File: config.mk
export PLATFORM = asap7
export DESIGN_NAME = coin_acceptor
export DESIGN_NICKNAME = d
export VERILOG_FILES = /design/src/rtl/coin_acceptor.sv
export SDC_FILE = /design/constraint.sdc
export NUM_CORES = 1
export LEC_CHECK = 0
export ABC_AREA = 1
export BUFFER_PORTS_ARGS = -buffer_cell BUFx2_ASAP7_75t_R
export CAP_MARGIN = 20
export CORE_MARGIN = 1
export CORE_UTILIZATION = 64
export CORNER = WC
export DETAILED_ROUTE_END_ITERATION = 10
export PLACE_DENSITY = 0.9
export RECOVER_POWER = 25
export SLEW_MARGIN = 15
export SYNTH_ARGS = -nofsm -noshare
export SYNTH_HDL_FRONTEND = slang
export SYNTH_SLANG_ARGS = --single-unit
File: constraint.sdc
# times in ps, capacitances in fF
create_clock -name clk -period 1150 [get_ports clk]
set_input_delay 287.5 -clock clk [delete_from_list [all_inputs] [get_ports clk]]
set_output_delay 287.5 -clock clk [all_outputs]
set_load 1 [all_outputs]
File: src/rtl/coin_acceptor.sv
// Coin-slot front end: synchronises and debounces the raw coin sensors, classifies
// each insertion into a one-cycle coin code or reject pulse, flags jams, counts coins.
//
// state     | meaning
// IDLE      | slot empty, waiting for a sensor to rise
// DEBOUNCE  | pattern captured, waiting for it to stay stable long enough
// HELD      | coin decided, waiting for the sensors to clear
// RELEASE   | sensors low, waiting for them to stay low long enough
// JAM       | sensor stuck high past the jam limit
module coin_acceptor #(
  parameter int DEBOUNCE_CYCLES = 4,
  parameter int JAM_CYCLES      = 64,
  parameter int CNT_W           = 8
) (
  input  logic             clk,
  input  logic             rst,
  input  logic             sense_a,
  input  logic             sense_b,
  input  logic             accept_en,
  output logic [1:0]       in_code,
  output logic             reject,
  output logic             jam,
  output logic [CNT_W-1:0] coin_count
);

  localparam int TW = $clog2(JAM_CYCLES + 1);

  typedef enum logic [2:0] {
    S_IDLE,
    S_DEBOUNCE,
    S_HELD,
    S_RELEASE,
    S_JAM
  } state_t;

  state_t        state, state_nxt;
  logic [1:0]    sync1, sync2;
  logic [1:0]    pat;
  logic [1:0]    cap, cap_nxt;
  logic [TW-1:0] cnt, cnt_nxt;
  logic [1:0]    code_nxt;
  logic          rej_nxt;
  logic          jam_nxt;
  logic          count_inc;
  logic          deb_done;
  logic          jam_done;

  // Two-flop synchroniser per sensor line; bit 1 is sensor B, bit 0 is sensor A.
  always_ff @(posedge clk or negedge rst) begin
    if (!rst) begin
      sync1 <= 2'b00;
      sync2 <= 2'b00;
    end else begin
      sync1 <= {sense_b, sense_a};
      sync2 <= sync1;
    end
  end

  assign pat      = sync2;
  assign deb_done = (cnt == TW'(DEBOUNCE_CYCLES - 1));
  assign jam_done = (cnt == TW'(JAM_CYCLES - 1));

  always_ff @(posedge clk or negedge rst) begin
    if (!rst) begin
      state      <= S_RELEASE;
      cnt        <= '0;
      cap        <= 2'b00;
      in_code    <= 2'b00;
      reject     <= 1'b0;
      jam        <= 1'b0;
      coin_count <= '0;
    end else begin
      state   <= state_nxt;
      cnt     <= cnt_nxt;
      cap     <= cap_nxt;
      in_code <= code_nxt;
      reject  <= rej_nxt;
      jam     <= jam_nxt;
      if (count_inc && (coin_count != {CNT_W{1'b1}}))
        coin_count <= coin_count + CNT_W'(1);
    end
  end

  always_comb begin
    state_nxt = state;
    cnt_nxt   = cnt;
    cap_nxt   = cap;
    code_nxt  = 2'b00;
    rej_nxt   = 1'b0;
    jam_nxt   = jam;
    count_inc = 1'b0;
    case (state)
      S_IDLE: begin
        if (pat != 2'b00) begin
          cap_nxt   = pat;
          cnt_nxt   = '0;
          state_nxt = S_DEBOUNCE;
        end
      end
      S_DEBOUNCE: begin
        if (pat != cap) begin
          cnt_nxt   = '0;
          state_nxt = S_IDLE;
        end else if (deb_done) begin
          cnt_nxt   = '0;
          state_nxt = S_HELD;
          // Both sensors at once is an unknown coin and always goes to the return chute.
          if (accept_en && (cap == 2'b01)) begin
            code_nxt  = 2'b01;
            count_inc = 1'b1;
          end else if (accept_en && (cap == 2'b10)) begin
            code_nxt  = 2'b10;
            count_inc = 1'b1;
          end else begin
            rej_nxt = 1'b1;
          end
        end else begin
          cnt_nxt = cnt + TW'(1);
        end
      end
      S_HELD: begin
        if (pat == 2'b00) begin
          cnt_nxt   = '0;
          state_nxt = S_RELEASE;
        end else if (jam_done) begin
          cnt_nxt   = '0;
          jam_nxt   = 1'b1;
          state_nxt = S_JAM;
        end else begin
          cnt_nxt = cnt + TW'(1);
        end
      end
      S_RELEASE: begin
        if (pat != 2'b00) begin
          cnt_nxt   = '0;
          state_nxt = S_HELD;
        end else if (deb_done) begin
          cnt_nxt   = '0;
          jam_nxt   = 1'b0;
          state_nxt = S_IDLE;
        end else begin
          cnt_nxt = cnt + TW'(1);
        end
      end
      S_JAM: begin
        jam_nxt = 1'b1;
        if (pat == 2'b00) begin
          cnt_nxt   = '0;
          state_nxt = S_RELEASE;
        end
      end
      default: begin
        cnt_nxt   = '0;
        state_nxt = S_RELEASE;
      end
    endcase
  end

endmodule

# Word level (Yosys, flattened, before mapping)
# Index checks and enable logic that the tools add are counted.
# classes
addsub	2
n_eq_ne	19
mux	37
n_reduce_logical	11
# ops
operator	count
7-bit two-way mux	7
7-bit case mux with 5 select lines	1
3-bit two-way mux	8
3-bit case mux with 5 select lines	1
1-bit two-way mux	14
2-bit inequality test (second input constant)	6
2-bit two-way mux	5
5-bit AND reduction	2
3-bit inequality test (second input constant)	3
8-bit by 1-bit adder with 8-bit output (second input constant)	1
8-bit inequality test (second input constant)	1
7-bit by 1-bit adder with 7-bit output (second input constant)	1
7-bit by 2-bit == test with 1-bit output (second input constant)	1
7-bit by 6-bit == test with 1-bit output (second input constant)	1
3-bit by 2-bit == test with 1-bit output (second input constant)	2
2-bit AND reduction	2
3-bit by 1-bit == test with 1-bit output (second input constant)	1
3-bit == test (second input constant)	1
1-bit logical AND	3
3-bit zero test	1
1-bit case mux with 3 select lines	1
3-bit nonzero test	1
2-bit by 1-bit == test with 1-bit output (second input constant)	1
2-bit == test (second input constant)	1
other kinds (3)	3
# totals
ff_bits	28
output_inout_bits	12
word_cells	78

# Longest topological paths before layout
# logic_depth
word_depth	8
mapped_depth	9

# Least setup slack after synthesis
# Ideal clock, no wire load.
# synth_path
kind	input to register
startpoint	in accept_en
endpoint	reg coin_count[0]
setup_ps	37.7
arrival_ps	440.7
required_ps	1112.3
setup_slack_ps	671.6
cell_stages	5
n_path_buf	0
cell_sequence	NAND2x1 > NAND2x1 > NAND3x2 > AOI211x1 > NOR2x2
# synth_via
elab_chain_len	7
word_cells_on_any_way	8
classes_between	mux: 5; reduce/logical: 3
# synth_lines
item	line_no	rtl
from (decl)	19	input logic accept_en,
1-bit logical AND	111	end else if (accept_en && (cap == 2'b10)) begin
1-bit two-way mux	111	
1-bit two-way mux *	108	if (accept_en && (cap == 2'b01)) begin
1-bit two-way mux *	104	end else if (deb_done) begin
1-bit two-way mux *	101	if (pat != cap) begin
1-bit two-way mux *	92	case (state)
1-bit logical AND *	79	if (count_inc && (coin_count != {CNT_W{1'b1}}))
to (signal assigned)	80	coin_count <= coin_count + CNT_W'(1);
to (decl)	23	output logic [CNT_W-1:0] coin_count
# Mark *: on every way between the ends. The rest lies on a longest branch, timed or not.
# A chain may end at the register's enable or synchronous reset.

# Worst setup path after layout
# layout_path
startpoint	reg coin_count[7]
endpoint	out coin_count[7]
# No word-level cell between the ends.

==> impl_results.md <==
* Final Hold Fails at 0
* Worst Hold Class: reg2reg
* Pleak at 307 nW
* Nets@finish at 236
* Vias at 1742
* Post-route setup slack at 539 ps
* Max-slew headroom at 37.1%
* Post-cts resize count at 0
* Root Driver: BUFx2
* YS warnings at 1
* Dpl cell area at 31.1 um^2
* Critical-path top delay cell: DFFASRHQNx1
* Area grow syn2layout at 14.5%
* Core area at 40.2 um^2
* Pwr Density at 2580 nW/um^2
* Finished Cell Area at 31.4 um^2
* WP data arrival at 324 ps
* Yosys reg bits at 28
* Fmax at 1.64 GHz
* CP Class: reg2out
* Die Height at about 8.5 um
* Post-synth top area cell: DFFASRHQNx1
* CP Capture Type: output port
* GP Congestion at about 0.5
* Die width at 8.55 um
* ANT cells at 0
* Measured slew at the worst slew-check pin at about 200 ps
* CTS tree: done
* Drt pass-1 iters at 3
* Synth top area cells: DFFASRHQNx1 (39%), NOR2x2 (5.3%), XOR2x2 (5.3%), NAND2x1 (4.8%), NOR2x1 (4.8%)
* CP max FO at 10
* Vias in the first global route at about 1600
* Cells along the critical path: INVx1 -> BUFx2
* WL M4 at 35 um
* Initial Utilization at 68.2%
* Clock Latency Late Sink at roughly 80 ps
* Postcts setup bufs at 0
* Share of layout cells above drive strength 1 at just under 30%
* Max_cap viols at 0
* Synth Cell Area at 27.4 um^2
* First-pass GRT wire length at 742 um
* IO buf count at 16
* DPL Wire Length at around 360 um
* Overall Global Routing Usage at 8.26%
* Clk pin slew, worst setup/hold paths at 76 ps
* Tcrit/Tclk final at 53.2%
* Worst slack, placed at 614 ps
* I/O pins at 17
* Layout Utilization at about four fifths
* Maximum root-to-sink buffer count at 2
* Routed Antenna Nets at 0
* Syn Inst Count at 183
* Via density at ~6.3
* Setup crit start kind: register
* Commonest cells after routing, fill and taps aside: DFFASRHQNx1 (28), TIEHIx1 (28), INVx1 (22), BUFx2 (19)
* VDD IR max at 856 uV
* Cts bufs inserted at 3
* Final setup viols at 0
* Die ar. at 73.1 um^2
* Setup TNS at 0 ps
* Buf+Inv Stages, Crit Path at 2
* Synth cell types at 26
* M2 WL at 151 um
* Status: completed
* WL final at around 440 um
* Share of the synthesized area in the top cell type at 38.7%
* Routed len/inst at ~1.6 um
* Post-route minimum period at about 610 ps
* Clk sink count at 28
* WL M3 at approximately 240 um
* Htree depth at 1
* DRT iter0 DRCs at 42
* Top layer used by detailed routing: M5
* Mapped Avg Cell Area at 0.150 um^2
* Delay-heaviest family, CP: buffers and inverters
* RSZ-0062 raised after global routing: no
* Clk_skew at 11.1 ps
* Critical Path RT at 863 ps
* # rows at 23
* Largest stage delay, worst path at 104 ps
* Seq/Total Area, Yosys at 38.7%
* Hold buffers post-CTS at 0
* Largest net degree at the start of global routing at 29
* Total global routing overflow at 0
* Slew Viols, Final at 0
* Drt drc at 0
==> path summary, 6_finish.rpt <==
kind	slack [ps]	start	endpoint	cells past startpoint
setup reg to reg	699	state[2]	state[2]	7
hold reg to reg	55	sync1[0]	pat[0]	1
max in group asynchronous	824	rst	state[1]	1
min in group asynchronous	232	rst	cnt[6]	1
setup / recovery	539	coin_count[7]	coin_count[7]	2
hold / removal	55	sync1[0]	pat[0]	1
==> logic make-up after synthesis <==
group / after synthesis / synth area share [%]
XOR/XNOR: 12 / 7.01
flip-flops: 28 / 38.7
buffers and inverters: 29 / 5.15
AO/OA/AOI/OAI: 43 / 19.6
other: 1 / 0.159
AND/OR/NAND/NOR: 70 / 29.4
==> through the flow <==
step           cells  power (mW)  hold WS (ps)
2_1_floorplan    210      0.0665          67.2
3_3_place_gp     272      0.0707          68.7
3_5_place_dp     272      0.0721          67.9
4_1_cts          276      0.0811          60.6
5_1_grt          276      0.0840          59.6
6_report         276      0.0810          55.0
==> report_power, final <==
part | switching, mW | internal [mW] | total (mW) | leakage (nW)
clock network | 0.00676 | 0.00245 | 0.00921 | 3.89
logic | 0.0263 | 0.0174 | 0.0439 | 246
registers | 0.00652 | 0.0212 | 0.0278 | 57.3
total | 0.0396 | 0.0410 | 0.0810 | 307
==> Yosys cell counts <==
cell type / n
DFFASRHQNx1: 28
INVx1: 22
NAND2x1: 15
NOR2x1: 15
NOR2x2: 10
OAI21x1: 10
AOI21x1: 9
XOR2x2: 9
AO21x1: 7
AOI211x1: 7
OAI22x1: 7
NAND2x2: 6
NAND3x1: 6
AND2x2: 5
INVx2: 4
AND3x1: 3
INVx3: 3
OA21x2: 3
OR3x1: 3
XNOR2x2: 3
NOR3x1: 2
OR2x2: 2
NAND3x2: 1
NOR3x2: 1
OR4x1: 1
TIEHIx1: 1
==> worst register-to-register path, delay by kind of cell, from the launching register on <==
kind	cells	stage delay, ps
and+or+nand+nor	3	107
AOI/OAI and AO/OA	3	136
buffers and inverters	1	36
DFF	1	150
==> routing by layer <==
layer | global-route usage (%) | vias up
M7 | 0 | -
M2 | 18.8 | 967
M4 | 1.54 | 12
M6 | 0 | 0
M3 | 17.9 | 106
M1 | - | 657
M5 | 1.92 | 0
==> final cells by class <==
| cell class | count | area (um^2) |
|---|---|---|
| clock buffers | 3 | 0.219 |
| clock inverters | 1 | 0.0729 |
| fillers | 189 | 8.82 |
| inverters | 29 | 1.41 |
| multi-input cells | 125 | 15.4 |
| flip-flops and latches | 28 | 10.6 |
| well taps | 46 | 1.34 |
| tie cells | 28 | 1.22 |
| repair buffers | 16 | 1.17 |
==> sequential cells by signal, indices dropped and copies added (netlist names) <==
name / cells
cap: 2
cnt: 7
coin_count: 8
in_code: 2
jam: 1
pat: 2
reject: 1
state: 3
sync1: 2
Note: power is estimated with default switching activity, not from simulation.
